--- config.mk ---
export PLATFORM = ihp-sg13g2
export DESIGN_NAME = reorder_add_sequencer_flat
export DESIGN_NICKNAME = d
export VERILOG_FILES = /design/src/rtl/reorder_add_sequencer_if.sv /design/src/rtl/reorder_add_sequencer.sv /design/src/flat_wrapper.sv
export SDC_FILE = /design/constraint.sdc
export NUM_CORES = 1
export LEC_CHECK = 0
export BUFFER_PORTS_ARGS = -buffer_cell sg13g2_buf_2
export CORE_MARGIN = 20
export CORE_UTILIZATION = 49
export CTS_CLUSTER_SIZE = 5
export DETAILED_ROUTE_END_ITERATION = 7
export MAX_ROUTING_LAYER = Metal4
export PLACE_DENSITY = 0.78
export SYNTH_ARGS = -nofsm -noshare
export SYNTH_HDL_FRONTEND = slang
export SYNTH_SLANG_ARGS = --single-unit
--- constraint.sdc ---
create_clock -name clk -period 4.8 [get_ports clk]
set_input_delay 0.96 -clock clk [delete_from_list [all_inputs] [get_ports clk]]
set_output_delay 0.96 -clock clk [all_outputs]
set_load 0.01 [all_outputs]
--- src/rtl/reorder_add_sequencer_if.sv ---
// Stream-in / datapath / stream-out bundle for reorder_add_sequencer.
// master = the sequencer, slave = source, datapath and consumer side.
interface reorder_add_sequencer_if #(
  parameter int DATA_W  = 8,
  parameter int IDX_W   = 8,
  parameter int N_LANES = 9
) ();
  logic                       in_valid;
  logic                       in_ready;
  logic [DATA_W-1:0]          in_data;
  logic [IDX_W-1:0]           in_index;
  logic                       in_last;
  logic [N_LANES*DATA_W-1:0]  dp_data;
  logic [N_LANES*IDX_W-1:0]   dp_index;
  logic [N_LANES*DATA_W-1:0]  dp_res;
  logic                       out_valid;
  logic                       out_ready;
  logic [DATA_W-1:0]          out_data;
  logic                       out_last;
  logic                       busy;
  logic                       frame_done;
  logic                       err_idx;

  modport master (
    input  in_valid, in_data, in_index, in_last, dp_res, out_ready,
    output in_ready, dp_data, dp_index, out_valid, out_data, out_last,
           busy, frame_done, err_idx
  );

  modport slave (
    output in_valid, in_data, in_index, in_last, dp_res, out_ready,
    input  in_ready, dp_data, dp_index, out_valid, out_data, out_last,
           busy, frame_done, err_idx
  );
endinterface

--- src/rtl/reorder_add_sequencer.sv ---
// Frame sequencer for the reorder_and_add datapath: serial load, parallel drive, serial drain.
// Optional REORDER_SEQ_IDX_CHECK_EN: out-of-range indices load as 0/0 and set sticky err_idx.
//   state   | meaning
//   S_LOAD  | accept pairs into lanes 0.. until lane N_LANES-1 or in_last
//   S_WAIT  | operands held on dp buses, wait DP_LATENCY cycles, capture dp_res
//   S_DRAIN | stream res_buf out lane by lane, then clear and return to S_LOAD
module reorder_add_sequencer #(
  parameter int DATA_W     = 8,
  parameter int IDX_W      = 8,
  parameter int N_LANES    = 9,
  parameter int DP_LATENCY = 1
) (
  input  logic                   clk,
  input  logic                   rst,
  reorder_add_sequencer_if.master bus
);
  localparam int CNT_W  = $clog2(N_LANES + 1);
  localparam int WAIT_W = (DP_LATENCY > 1) ? $clog2(DP_LATENCY) : 1;

  typedef enum logic [1:0] {S_LOAD, S_WAIT, S_DRAIN} state_t;

  state_t              state_q, state_d;
  logic [CNT_W-1:0]    ld_cnt_q, ld_cnt_d;
  logic [CNT_W-1:0]    out_cnt_q, out_cnt_d;
  logic [WAIT_W-1:0]   wait_cnt_q, wait_cnt_d;
  logic [DATA_W-1:0]   data_buf_q [N_LANES];
  logic [DATA_W-1:0]   data_buf_d [N_LANES];
  logic [IDX_W-1:0]    idx_buf_q  [N_LANES];
  logic [IDX_W-1:0]    idx_buf_d  [N_LANES];
  logic [DATA_W-1:0]   res_buf_q  [N_LANES];
  logic [DATA_W-1:0]   res_buf_d  [N_LANES];
  logic                frame_done_q, frame_done_d;

  logic                load_fire;
  logic [DATA_W-1:0]   ld_data;
  logic [IDX_W-1:0]    ld_idx;

  assign load_fire = (state_q == S_LOAD) && bus.in_valid;

`ifdef REORDER_SEQ_IDX_CHECK_EN
  logic idx_bad;
  logic err_q;

  assign idx_bad     = (bus.in_index >= IDX_W'(N_LANES));
  assign ld_data     = idx_bad ? '0 : bus.in_data;
  assign ld_idx      = idx_bad ? '0 : bus.in_index;
  assign bus.err_idx = err_q;

  always_ff @(posedge clk or posedge rst) begin
    if (rst)                       err_q <= 1'b0;
    else if (load_fire && idx_bad) err_q <= 1'b1;
  end
`else
  assign ld_data     = bus.in_data;
  assign ld_idx      = bus.in_index;
  assign bus.err_idx = 1'b0;
`endif

  always_ff @(posedge clk or posedge rst) begin
    if (rst) begin
      state_q      <= S_LOAD;
      ld_cnt_q     <= '0;
      out_cnt_q    <= '0;
      wait_cnt_q   <= '0;
      data_buf_q   <= '{default: '0};
      idx_buf_q    <= '{default: '0};
      res_buf_q    <= '{default: '0};
      frame_done_q <= 1'b0;
    end else begin
      state_q      <= state_d;
      ld_cnt_q     <= ld_cnt_d;
      out_cnt_q    <= out_cnt_d;
      wait_cnt_q   <= wait_cnt_d;
      data_buf_q   <= data_buf_d;
      idx_buf_q    <= idx_buf_d;
      res_buf_q    <= res_buf_d;
      frame_done_q <= frame_done_d;
    end
  end

  always_comb begin
    state_d      = state_q;
    ld_cnt_d     = ld_cnt_q;
    out_cnt_d    = out_cnt_q;
    wait_cnt_d   = wait_cnt_q;
    data_buf_d   = data_buf_q;
    idx_buf_d    = idx_buf_q;
    res_buf_d    = res_buf_q;
    frame_done_d = 1'b0;
    case (state_q)
      S_LOAD: begin
        if (load_fire) begin
          for (int k = 0; k < N_LANES; k++) begin
            if (ld_cnt_q == CNT_W'(k)) begin
              data_buf_d[k] = ld_data;
              idx_buf_d[k]  = ld_idx;
            end
          end
          ld_cnt_d = ld_cnt_q + 1'b1;
          if (bus.in_last || (ld_cnt_q == CNT_W'(N_LANES - 1))) begin
            state_d    = S_WAIT;
            wait_cnt_d = WAIT_W'(DP_LATENCY - 1);
          end
        end
      end
      S_WAIT: begin
        if (wait_cnt_q == '0) begin
          for (int k = 0; k < N_LANES; k++)
            res_buf_d[k] = bus.dp_res[k*DATA_W +: DATA_W];
          state_d = S_DRAIN;
        end else begin
          wait_cnt_d = wait_cnt_q - 1'b1;
        end
      end
      S_DRAIN: begin
        if (bus.out_ready) begin
          if (out_cnt_q == CNT_W'(N_LANES - 1)) begin
            // unloaded lanes of the next frame must read 0, so operands clear here
            state_d      = S_LOAD;
            out_cnt_d    = '0;
            ld_cnt_d     = '0;
            data_buf_d   = '{default: '0};
            idx_buf_d    = '{default: '0};
            frame_done_d = 1'b1;
          end else begin
            out_cnt_d = out_cnt_q + 1'b1;
          end
        end
      end
      default: state_d = S_LOAD;
    endcase
  end

  logic [N_LANES*DATA_W-1:0] dp_data_c;
  logic [N_LANES*IDX_W-1:0]  dp_index_c;
  logic [DATA_W-1:0]         out_data_c;

  always_comb begin
    dp_data_c  = '0;
    dp_index_c = '0;
    out_data_c = '0;
    for (int k = 0; k < N_LANES; k++) begin
      dp_data_c[k*DATA_W +: DATA_W] = data_buf_q[k];
      dp_index_c[k*IDX_W +: IDX_W]  = idx_buf_q[k];
      if ((state_q == S_DRAIN) && (out_cnt_q == CNT_W'(k)))
        out_data_c = res_buf_q[k];
    end
  end

  assign bus.in_ready   = (state_q == S_LOAD);
  assign bus.dp_data    = dp_data_c;
  assign bus.dp_index   = dp_index_c;
  assign bus.out_valid  = (state_q == S_DRAIN);
  assign bus.out_data   = out_data_c;
  assign bus.out_last   = (state_q == S_DRAIN) && (out_cnt_q == CNT_W'(N_LANES - 1));
  assign bus.busy       = !((state_q == S_LOAD) && (ld_cnt_q == '0));
  assign bus.frame_done = frame_done_q;
endmodule

--- src/flat_wrapper.sv ---
// flat-port wrapper written by rule: the top's interface ports become plain ports
module reorder_add_sequencer_flat 
#(
  parameter int DATA_W     = 8,
  parameter int IDX_W      = 8,
  parameter int N_LANES    = 9,
  parameter int DP_LATENCY = 1
)
  (clk, rst, bus_in_valid, bus_in_data, bus_in_index, bus_in_last, bus_dp_res, bus_out_ready, bus_in_ready, bus_dp_data, bus_dp_index, bus_out_valid, bus_out_data, bus_out_last, bus_busy, bus_frame_done, bus_err_idx);
  reorder_add_sequencer_if #(.DATA_W(DATA_W), .IDX_W(IDX_W), .N_LANES(N_LANES)) bus_i ();
  input  logic clk;
  input  logic rst;
  input wire logic [$bits(bus_i.in_valid)-1:0] bus_in_valid;
  input wire logic [$bits(bus_i.in_data)-1:0] bus_in_data;
  input wire logic [$bits(bus_i.in_index)-1:0] bus_in_index;
  input wire logic [$bits(bus_i.in_last)-1:0] bus_in_last;
  input wire logic [$bits(bus_i.dp_res)-1:0] bus_dp_res;
  input wire logic [$bits(bus_i.out_ready)-1:0] bus_out_ready;
  output wire logic [$bits(bus_i.in_ready)-1:0] bus_in_ready;
  output wire logic [$bits(bus_i.dp_data)-1:0] bus_dp_data;
  output wire logic [$bits(bus_i.dp_index)-1:0] bus_dp_index;
  output wire logic [$bits(bus_i.out_valid)-1:0] bus_out_valid;
  output wire logic [$bits(bus_i.out_data)-1:0] bus_out_data;
  output wire logic [$bits(bus_i.out_last)-1:0] bus_out_last;
  output wire logic [$bits(bus_i.busy)-1:0] bus_busy;
  output wire logic [$bits(bus_i.frame_done)-1:0] bus_frame_done;
  output wire logic [$bits(bus_i.err_idx)-1:0] bus_err_idx;
  assign bus_i.in_valid = bus_in_valid;
  assign bus_i.in_data = bus_in_data;
  assign bus_i.in_index = bus_in_index;
  assign bus_i.in_last = bus_in_last;
  assign bus_i.dp_res = bus_dp_res;
  assign bus_i.out_ready = bus_out_ready;
  assign bus_in_ready = bus_i.in_ready;
  assign bus_dp_data = bus_i.dp_data;
  assign bus_dp_index = bus_i.dp_index;
  assign bus_out_valid = bus_i.out_valid;
  assign bus_out_data = bus_i.out_data;
  assign bus_out_last = bus_i.out_last;
  assign bus_busy = bus_i.busy;
  assign bus_frame_done = bus_i.frame_done;
  assign bus_err_idx = bus_i.err_idx;
  reorder_add_sequencer #(.DATA_W(DATA_W), .IDX_W(IDX_W), .N_LANES(N_LANES), .DP_LATENCY(DP_LATENCY)) u_core (.clk(clk), .rst(rst), .bus(bus_i));
endmodule
==> summary.md, run 1 <==
| Metric | Value |
|---|---|
| Clk network pwr share | `0.271` |
| Multi-input gate area | `0.005877 mm2` |
| Setup-failing EPs final | `0` |
| Site row count | `50` |
| Power Dens Cells | `367.3 mW/mm2` |
| Worst-path cell chain | `nand2b_1 > buf_1 > inv_2 > buf_1 > buf_1 > nand4_1 > o21ai_1 > or4_1 > buf_2` |
| Sequential power share | `0.492` |
| Longest Clk Path Bufs | `3` |
| Wire length per cell | `36.75 um` |
| Largest net degree at the start of global routing | `9` |
| CP top delay family | `buffers and inverters` |
| GRT overflow | `0` |
| CTS clock-pin slew for the worst setup and hold paths | `20 ps` |
| Crit path from | `u_core.state_q[0]` |
| Combinational cell fraction of total power | `0.237` |
| Register area | `0.01112 mm2` |
| Slew margin rel. | `0.7679` |
| Mapped Nets | `785` |
| Die ar. | `0.05383 mm2` |
| Flop2flop setup slack | `2530 ps` |
| Distinct cells, synth | `37` |
| Vias/cell | `6.185` |
| Setup Fix Bufs, Post-CTS | `0` |
| Final min period | `2897 ps` |
| Setup crit end | `bus_out_data[7]` |
| RSZ-0062 raised after global routing | `false` |
| Synth warn | `1` |
| Worst path bufs/invs | `5` |
| Leak pwr | `1065 nW` |
| CTS root buf | `buf_8` |
| Critical Path AT | `1940 ps` |
| Synth Instances | `692` |
| DRC | `0` |
| Worst slew pin tran | `581.9 ps` |
| Finished Cell Area | `0.02244 mm2` |
| Final net count | `1125` |
| Mapped Avg Cell Area | `26.11 um2` |
| Initial core utilization | `0.4991` |
| Crit-path most repeated cell | `buf_1` |
| Setup crit end kind | `primary output` |
| Register bit total from synthesis | `227` |
| Final Hold Viols | `0` |
| Clk Latency, worst-skew pair | `310 ps` |
| R2R depth | `8` |
| Switching part of the total | `0.2251` |
| Cell Int Power | `6.383 mW` |
| Setup TNS | `0 ps` |
| Layout cell share with drive strength beyond 1 | `0.3078` |
| Crit Path Category | `register to primary output` |
| Placed cell area | `0.02002 mm2` |
| I/O Pins | `251` |
| Switching pwr | `1.855 mW` |
| Antenna fix cells | `0` |
| Post-DP HPWL | `29.47 mm` |
| Vias in the first global route | `7093` |
| Fmax achieved | `345.1 MHz` |
| Worst path max stage delay | `270 ps` |
| Max-fanout violation count | `0` |
| Resized Gates After CTS | `0` |
| Fillers | `1630` |
| Mapped cell area | `0.01807 mm2` |
| Die W | `232.0 um` |
| GP Congestion | `0.7389` |
| Tap Cells | `0` |
| Antenna viol nets, final | `0` |
| Area grow syn2layout | `24.18%` |
| Final WL | `37.96 mm` |
| Final Cycle Share | `0.6036` |
| Worst slack, placed | `2141 ps` |
| Worst setup SP type | `register` |
| DIE HEIGHT | `232.0 um` |
| GRT Overall Usage | `0.1271` |
| First-pass GRT wire length | `56.40 mm` |
| RR Endpoint | `u_core.bus.dp_data[40]` |
| DR vias | `6389` |
| Post-synthesis sequential area ratio | `0.6156` |
| MaxCap Viol Count | `0` |
| Initial antenna violation count | `0` |
| VDD IR max | `0.004066 V` |
| Primary FF master, synth | `dfrbpq_1` |
| Cell taking the most area after synthesis | `dfrbpq_1` |
| Hold-fix buffers, CTS | `0` |
| CTS Buf Count | `55` |
| Starting DRT DRC Count | `291` |
| Worst min-delay path category | `register to register` |
| Crit. path cell count | `9` |
| Synth area leaders | `dfrbpq_1 62%, mux2_1 23%, buf_16 2.0%` |
| CTS tree | `done` |
| Port-buffer cells | `249` |
| Final WS setup | `1903 ps` |
| Status | `completed` |
| Clk sinks | `227` |
| WP data required | `3840 ps` |
| Final max-slew violation count | `0` |
| Clock skew | `6.605 ps` |
| H-tree depth | `3` |
| First-pass iteration count of the detailed router | `4` |
| Crit-path max FO | `8` |
| CP max stage cell | `nand2b_1` |
| Post-synth top area share | `0.6156` |
| Worst r2r src | `u_core.state_q[0]` |
| Core area | `0.03620 mm2` |
-- layout by cell type, fill, tap and decap left out, drive strengths merged, types with 10 or more instances in the layout --
cell / synthesis / routed
a221oi: 15 / 15
a22oi: 12 / 12
and2: 24 / 24
buf: 63 / 404
dfrbpq: 227 / 227
mux2: 227 / 227
nand2: 22 / 22
nand3: 19 / 19
nor2: 10 / 10
nor2b: 13 / 13
-- stage by stage --
stage	total power, mW	hold WS (ps)	cells	utilization
global route	8.555	319.7	1033	0.6198
detailed placement	6.026	308.8	975	0.5531
CTS	8.282	315.6	1033	0.6198
floorplan	5.350	296.8	692	-
finish	8.239	312.0	1033	0.6198
global placement	5.989	308.4	975	0.5531
-- final cells by class --
type	count	area share
clock buffers	58	0.1076
inverters	9	0.002345
multi-input cells	392	0.2619
flip-flops and latches	227	0.4957
tie cells	1	0.0003235
repair buffers	346	0.1321
-- logic make-up after synthesis --
group | share of synthesized area
compound gates | 0.02649
xor+xnor | 0.001607
buf+inv | 0.05875
flops | 0.6156
mux | 0.2343
other cells | 0.0004017
simple gates | 0.06287
-- power groups by stage --
| stage | sequential (mW) | clock (mW) | combinational [mW] |
|---|---|---|---|
| floorplan | 4.06 | 0 | 1.29 |
| global placement | 4.06 | 0 | 1.92 |
| detailed placement | 4.07 | 0 | 1.95 |
| CTS | 4.06 | 2.25 | 1.97 |
| global route | 4.13 | 2.32 | 2.11 |
| finish | 4.05 | 2.23 | 1.95 |
-- synth_stat cells (4+ instances only) --
cell / count
dfrbpq_1: 227
mux2_1: 227
buf_1: 33
and2_1: 24
nand2_1: 21
nand3_1: 19
a221oi_1: 15
buf_8: 14
a22oi_1: 12
nor2b_1: 11
nand4_1: 9
nor2_1: 9
buf_16: 8
inv_1: 8
buf_2: 7
nand2b_1: 6
nor3_1: 5
and4_1: 4
o21ai_1: 4
-- registers in the layout, indices dropped and copies added (netlist names) --
| signal | flops |
|---|---|
| u_core.bus.dp_index | 72 |
| u_core.out_cnt_q | 4 |
| u_core.bus.frame_done | 1 |
| u_core.res_buf_q | 72 |
| u_core.ld_cnt_q | 4 |
| u_core.state_q | 2 |
| u_core.bus.dp_data | 72 |
-- worst min path at each step --
stage                                 start                       to  depth (start not counted)
global placement      u_core.bus.dp_data[0]    u_core.bus.dp_data[0]                          1
floorplan              u_core.res_buf_q[55]     u_core.res_buf_q[55]                          1
detailed placement  u_core.bus.dp_index[16]  u_core.bus.dp_index[16]                          1
CTS                    u_core.res_buf_q[37]     u_core.res_buf_q[37]                          1
finish                 u_core.res_buf_q[37]     u_core.res_buf_q[37]                          1
global route           u_core.res_buf_q[37]     u_core.res_buf_q[37]                          1
-- layer usage --
layer	track usage	vias up	routed length, um
Metal5	-	-	0
Metal4	0	0	240
Metal3	0.1602	54	18630
Metal2	0.2117	3001	19090
Metal1	-	3334	-
Note: power is estimated with default switching activity, not from simulation.
==> run 2: changes to the inputs <==
Settings changed: CORE_UTILIZATION 49 to 54, PLACE_DENSITY 0.78 to 0.82.
Clock period 4.8 ns to 2.75 ns, I/O delays scaled along.
==> run 2 against run 1 <==
Non-clock buffer count is 6 higher. Clock power is 75% higher. Clock skew is 2.9 ps higher. Combinational power is 78% higher. Register-to-register slack worse by 1800 ps. Via count is 4.3% higher. Design area is 0.28% higher. Worst hold slack better by 1.0 ps. Sequential share of layout area is 0.14 points lower.
==> summary.md, run 2 (synthesis results as in run 1) <==
| Metric | Value |
|---|---|
| Status | `completed` |
| First-pass GRT wire length | `57.10 mm (+1.3%)` |
| Max-fanout violation count | `0 (unchanged)` |
| Vias in the first global route | `7081 (-0.17%)` |
| Worst-path cell chain | `nand2b_1 > inv_2 > buf_1 > buf_1 > and2_1 > and3_1 > or4_1 > buf_2` |
| Area grow syn2layout | `24.54%` |
| VDD IR max | `0.006446 V (+59%)` |
| Initial antenna violation count | `0 (unchanged)` |
| Crit-path most repeated cell | `buf_1` |
| Placed cell area | `0.02009 mm2 (+0.32%)` |
| DIE HEIGHT | `222.9 um (-3.9%)` |
| Resized Gates After CTS | `0 (unchanged)` |
| Clock skew | `9.502 ps (+2.897 ps)` |
| Crit-path max FO | `8 (unchanged)` |
| Slew margin rel. | `0.7123 (-0.05562)` |
| Worst path bufs/invs | `4 (-1)` |
| Util after Layout | `0.6943 (+0.07449)` |
| Layout cell share with drive strength beyond 1 | `0.3138 (+0.005922)` |
| Crit. path cell count | `8 (-1)` |
| H-tree depth | `3 (unchanged)` |
| CTS clock-pin slew for the worst setup and hold paths | `20 ps (about the same)` |
| WL Metal3 | `18.27 mm (-1.9%)` |
| PnR Total Power | `14.47 mW (+76%)` |
| Post-DP HPWL | `29.62 mm (+0.50%)` |
| Worst Hold Slack | `313.0 ps (+1.041 ps)` |
| CP top delay family | `simple AND/OR/NAND/NOR gates` |
| CP max stage cell | `dfrbpq_1` |
| WL Metal2 | `19.88 mm (+4.1%)` |
| Final Hold Viols | `0 (unchanged)` |
| Port-buffer cells | `249 (unchanged)` |
| R2R depth | `7 (-1)` |
| Longest Clk Path Bufs | `3 (unchanged)` |
| Antenna viol nets, final | `0 (unchanged)` |
| Antenna fix cells | `0 (unchanged)` |
| Vias/cell | `6.414 (+3.7%)` |
| Cell Int Power | `11.16 mW (+75%)` |
| Combinational cell fraction of total power | `0.240 (+0.003)` |
| WP data required | `2200 ps (-1640 ps)` |
| DR vias | `6664 (+4.3%)` |
| Finished Cell Area | `0.02250 mm2 (+0.28%)` |
| Most frequent cells in the layout | `257 x buf_2, 227 x mux2_1, 227 x dfrbpq_1` |
| Final WL | `39.29 mm (+3.5%)` |
| Most common cell after layout, fill and taps aside | `buf_2` |
| RSZ-0062 raised after global routing | `false` |
| Core area | `0.03241 mm2 (-10%)` |
| Hold-fix buffers, CTS | `0 (unchanged)` |
| DRC | `0 (unchanged)` |
| GRT Overall Usage | `0.1430 (+0.01592)` |
| Critical Path AT | `1830 ps (-110 ps)` |
| Power Dens Cells | `643.0 mW/mm2 (+75%)` |
| Crit Path Category | `register to primary output` |
| Wire length per cell | `37.81 um (+2.9%)` |
| Worst slew pin tran | `721.4 ps (+139.5 ps)` |
| I/O Pins | `251 (unchanged)` |
| Setup-failing EPs final | `0 (unchanged)` |
| Final max-slew violation count | `0 (unchanged)` |
| First-pass iteration count of the detailed router | `5 (+1)` |
| Clk network pwr share | `0.270 (about the same)` |
| Worst r2r src | `u_core.state_q[0]` |
| Die W | `222.9 um (-3.9%)` |
| Initial core utilization | `0.5575 (+0.05841)` |
| CTS tree | `done` |
| Final min period | `2377 ps` |
| Crit path from | `u_core.state_q[1]` |
| Switching pwr | `3.311 mW (+78%)` |
| Metal4 wire length | `1.136 mm (+370%)` |
| Worst min-delay path category | `register to register` |
| Leak pwr | `834.0 nW (-22%)` |
| Worst slack, placed | `710.1 ps (-1431 ps)` |
| RR Endpoint | `u_core.bus.dp_index[30]` |
| Final WS setup | `372.5 ps (-1530 ps)` |
| Clk sinks | `227 (unchanged)` |
| Die ar. | `0.04969 mm2 (-7.7%)` |
| GP Congestion | `0.7404 (+0.20%)` |
| Site row count | `47 (-6.0%)` |
| Placed insts | `981 (+0.62%)` |
| Final net count | `1131 (+0.53%)` |
| Final Cycle Share | `0.8645` |
| Largest net degree at the start of global routing | `9 (unchanged)` |
| MaxCap Viol Count | `0 (unchanged)` |
| Post-Layout Cell Count | `1039 (+0.58%)` |
| Worst setup SP type | `register` |
| Flop2flop setup slack | `720 ps (-1810 ps)` |
| Sequential power share | `0.490 (-0.002)` |
| Setup Fix Bufs, Post-CTS | `0 (unchanged)` |
| GRT overflow | `0 (unchanged)` |
| CTS Buf Count | `55 (unchanged)` |
| Worst path max stage delay | `260 ps (about the same)` |
| Clk Latency, worst-skew pair | `310 ps (about the same)` |
| Setup crit end kind | `primary output` |
| CTS root buf | `buf_8` |
| Setup TNS | `0 ps (unchanged)` |
| Setup crit end | `bus_out_data[7]` |
| Tap Cells | `0 (unchanged)` |
| Switching part of the total | `0.2288 (+0.003724)` |
| Starting DRT DRC Count | `366 (+26%)` |
| Fmax achieved | `420.6 MHz` |
==> run 2: changes by cell type in the layout (fill, tap and decap cells not counted), sizes merged <==
cell  previous run  this run
buf            404       410
==> run 2: final cells by class <==
type,count,area [um2]
clock buffers,58,2413
flip-flops and latches,227,11120
fillers,1302,9907
repair buffers,352,3028
tie cells,1,7.258
inverters,9,52.62
multi-input cells,392,5877
==> run 2: power groups by stage <==
stage,combinational (mW),clock [mW],sequential [mW]
3_5_place_dp,3.42,0,7.10
5_1_grt,3.72,4.05,7.21
3_3_place_gp,3.35,0,7.10
4_1_cts,3.48,3.92,7.10
2_1_floorplan,2.26,0,7.08
6_report,3.47,3.90,7.09
==> run 2: metal layers <==
metal	GRT usage	part of all wire
Metal2	0.2502	0.51
Metal3	0.1700	0.47
Metal4	0.001427	0.029
Metal5	-	0
==> run 2: worst min path at each step <==
stage                            start                      end  slack [ps]  depth (start not counted)
6_report       u_core.bus.dp_index[53]  u_core.bus.dp_index[53]         310                          1
5_1_grt           u_core.res_buf_q[34]     u_core.res_buf_q[34]         320                          1
4_1_cts         u_core.bus.dp_data[62]   u_core.bus.dp_data[62]         320                          1
3_5_place_dp   u_core.bus.dp_index[64]  u_core.bus.dp_index[64]         310                          1
3_3_place_gp    u_core.bus.dp_data[17]   u_core.bus.dp_data[17]         310                          1
2_1_floorplan     u_core.res_buf_q[55]     u_core.res_buf_q[55]         300                          1
==> run 3: changes to the inputs <==
Settings changed: BUFFER_PORTS_ARGS -buffer_cell sg13g2_buf_2 to not set, CORE_UTILIZATION 54 to 61, DONT_BUFFER_PORTS set to 1, PLACE_DENSITY 0.82 to 0.81, RECOVER_POWER set to 50.
==> run 3 against run 2 <==
Register-to-register slack worse by 150 ps. Worst setup slack better by 62 ps. Routed wire length down 5.5%. Sequential share of layout area up 5.6 points. Die area down 9.5%. Clock power about the same. Largest cell class unchanged. Critical path depth down 3.
==> summary.md, run 3 (synthesis results as in run 1) <==
| Metric | Value |
|---|---|
| Leak pwr | `715.9 nW (-14%)` |
| Final WS setup | `434.0 ps (+61.52 ps)` |
| Worst-path cell chain | `nand2b_1 > buf_1 > nor4_1 > a221oi_1 > nand4_1` |
| Clock skew | `9.850 ps (+0.3481 ps)` |
| Hold-fix buffers, CTS | `0 (unchanged)` |
| I/O Pins | `251 (unchanged)` |
| Resized Gates After CTS | `0 (unchanged)` |
| Power Dens Cells | `684.7 mW/mm2 (+6.5%)` |
| Worst min-delay path category | `register to register` |
| Clk network pwr share | `0.282 (+0.012)` |
| Combinational cell fraction of total power | `0.180 (-0.060)` |
| VDD IR max | `0.005328 V (-17%)` |
| GRT overflow | `0 (unchanged)` |
| Initial core utilization | `0.6321 (+0.07461)` |
| Setup Fix Bufs, Post-CTS | `0 (unchanged)` |
| Tap Cells | `0 (unchanged)` |
| WP data required | `2200 ps (about the same)` |
| Clk sinks | `227 (unchanged)` |
| Critical Path AT | `1770 ps (-60 ps)` |
| Initial antenna violation count | `0 (unchanged)` |
| Worst setup SP type | `register` |
| Starting DRT DRC Count | `336 (-8.2%)` |
| Setup TNS | `0 ps (unchanged)` |
| Cell Int Power | `10.67 mW (-4.4%)` |
| Port-buffer cells | `0 (-100%)` |
| Sequential power share | `0.538 (+0.048)` |
| Worst slack, placed | `696.2 ps (-13.96 ps)` |
| Slew margin rel. | `0.7276 (+0.01536)` |
| Clk Latency, worst-skew pair | `310 ps (about the same)` |
| Status | `completed` |
| Final net count | `880 (-22%)` |
| Antenna viol nets, final | `0 (unchanged)` |
| Util after Layout | `0.7069 (+0.01260)` |
| Antenna fix cells | `0 (unchanged)` |
| Switching part of the total | `0.2289 (about the same)` |
| Vias in the first global route | `6265 (-12%)` |
| Core area | `0.02858 mm2 (-12%)` |
| MaxCap Viol Count | `0 (unchanged)` |
| Final Cycle Share | `0.8422 (-0.02237)` |
| Area grow syn2layout | `11.83%` |
| First-pass GRT wire length | `53.77 mm (-5.8%)` |
| Placed insts | `730 (-26%)` |
| Final Hold Viols | `0 (unchanged)` |
| Setup-failing EPs final | `0 (unchanged)` |
| Crit Path Category | `register to primary output` |
| WL Metal2 | `19.22 mm (-3.3%)` |
| CTS Buf Count | `55 (unchanged)` |
| DIE HEIGHT | `212.1 um (-4.9%)` |
| Crit-path max FO | `8 (unchanged)` |
| Largest net degree at the start of global routing | `9 (unchanged)` |
| Setup crit end kind | `primary output` |
| GP Congestion | `0.7501 (+1.3%)` |
| Final WL | `37.13 mm (-5.5%)` |
| Metal4 wire length | `1.210 mm (+6.5%)` |
| Fmax achieved | `431.8 MHz (+2.7%)` |
| CTS clock-pin slew for the worst setup and hold paths | `20 ps (about the same)` |
| WL Metal3 | `16.70 mm (-8.6%)` |
| CP max stage cell | `nor4_1` |
| Die ar. | `0.04498 mm2 (-9.5%)` |
| Final max-slew violation count | `0 (unchanged)` |
| Max-fanout violation count | `0 (unchanged)` |
| Wire length per cell | `47.11 um (+25%)` |
| H-tree depth | `3 (unchanged)` |
| Worst path max stage delay | `420 ps (+160 ps)` |
| PnR Total Power | `13.83 mW (-4.4%)` |
| Worst slew pin tran | `682.9 ps (-38.50 ps)` |
| Post-DP HPWL | `28.50 mm (-3.8%)` |
| Final min period | `2316 ps (-61.52 ps)` |
| Post-Layout Cell Count | `788 (-24%)` |
| CTS tree | `done` |
| CTS root buf | `buf_8` |
| Die W | `212.1 um (-4.9%)` |
| RSZ-0062 raised after global routing | `false` |
| GRT Overall Usage | `0.1501 (+0.007121)` |
| Longest Clk Path Bufs | `3 (unchanged)` |
| DR vias | `5924 (-11%)` |
| Most frequent cells in the layout | `227 x mux2_1, 227 x dfrbpq_1, 98 x buf_1` |
| Layout cell share with drive strength beyond 1 | `0.08756 (-0.2262)` |
| DRC | `0 (unchanged)` |
| Vias/cell | `7.518 (+17%)` |
| Switching pwr | `3.167 mW (-4.4%)` |
| Site row count | `44 (-6.4%)` |
| First-pass iteration count of the detailed router | `4 (-1)` |
-- run 3: final cells by class --
type                    instances  area, um2
flip-flops and latches        227      11120
fillers                      1043       8377
multi-input cells             392       5873
clock buffers                  58       2413
repair buffers                101      738.5
inverters                       9      50.80
tie cells                       1      7.258
-- run 3: routing by layer --
metal,vias up,global-route usage,share of wire
Metal4,0,0.005724,0.033
Metal5,-,-,0
Metal3,161,0.1706,0.45
Metal1,2845,-,-
Metal2,2918,0.2680,0.52
-- run 3: stage by stage --
stage,hold WS (ps),instance area [um2]
2_1_floorplan,296.8,18070
3_3_place_gp,308.4,17800
6_report,313.4,20200
5_1_grt,319.5,20200
4_1_cts,316.8,20210
3_5_place_dp,310.8,17800
-- run 3: worst max-delay path: cells and delay by family (launching register included) --
| family | cells | cell delay (ps) |
|---|---|---|
| flip-flops | 1 | 240 |
| buffers and inverters | 1 | 190 |
| AO/OA/AOI/OAI | 1 | 190 |
| AND/OR/NAND/NOR | 3 | 830 |
-- run 3: power by group through the flow --
stage          sequential, mW  combinational (mW)  clock, mW
3_5_place_dp             7.47                2.44          0
3_3_place_gp             7.44                2.37          0
2_1_floorplan            7.08                2.26          0
5_1_grt                  7.56                2.69       4.05
4_1_cts                  7.46                2.48       3.92
6_report                 7.44                2.49       3.91
-- run 3: final timing paths --
| path | slack (ps) | end | cells past startpoint | startpoint |
|---|---|---|---|---|
| min reg2reg | 310 | u_core.res_buf_q[13] | 1 | u_core.res_buf_q[13] |
| max reg2reg | 570 | u_core.bus.dp_data[34] | 7 | u_core.out_cnt_q[1] |
| max in group asynchronous | 1140 | u_core.bus.dp_index[4] | 5 | rst |
| min | 310 | u_core.res_buf_q[13] | 1 | u_core.res_buf_q[13] |
| min in group asynchronous | 530 | u_core.bus.dp_data[27] | 1 | rst |
| max | 430 | bus_out_data[3] | 5 | u_core.state_q[1] |
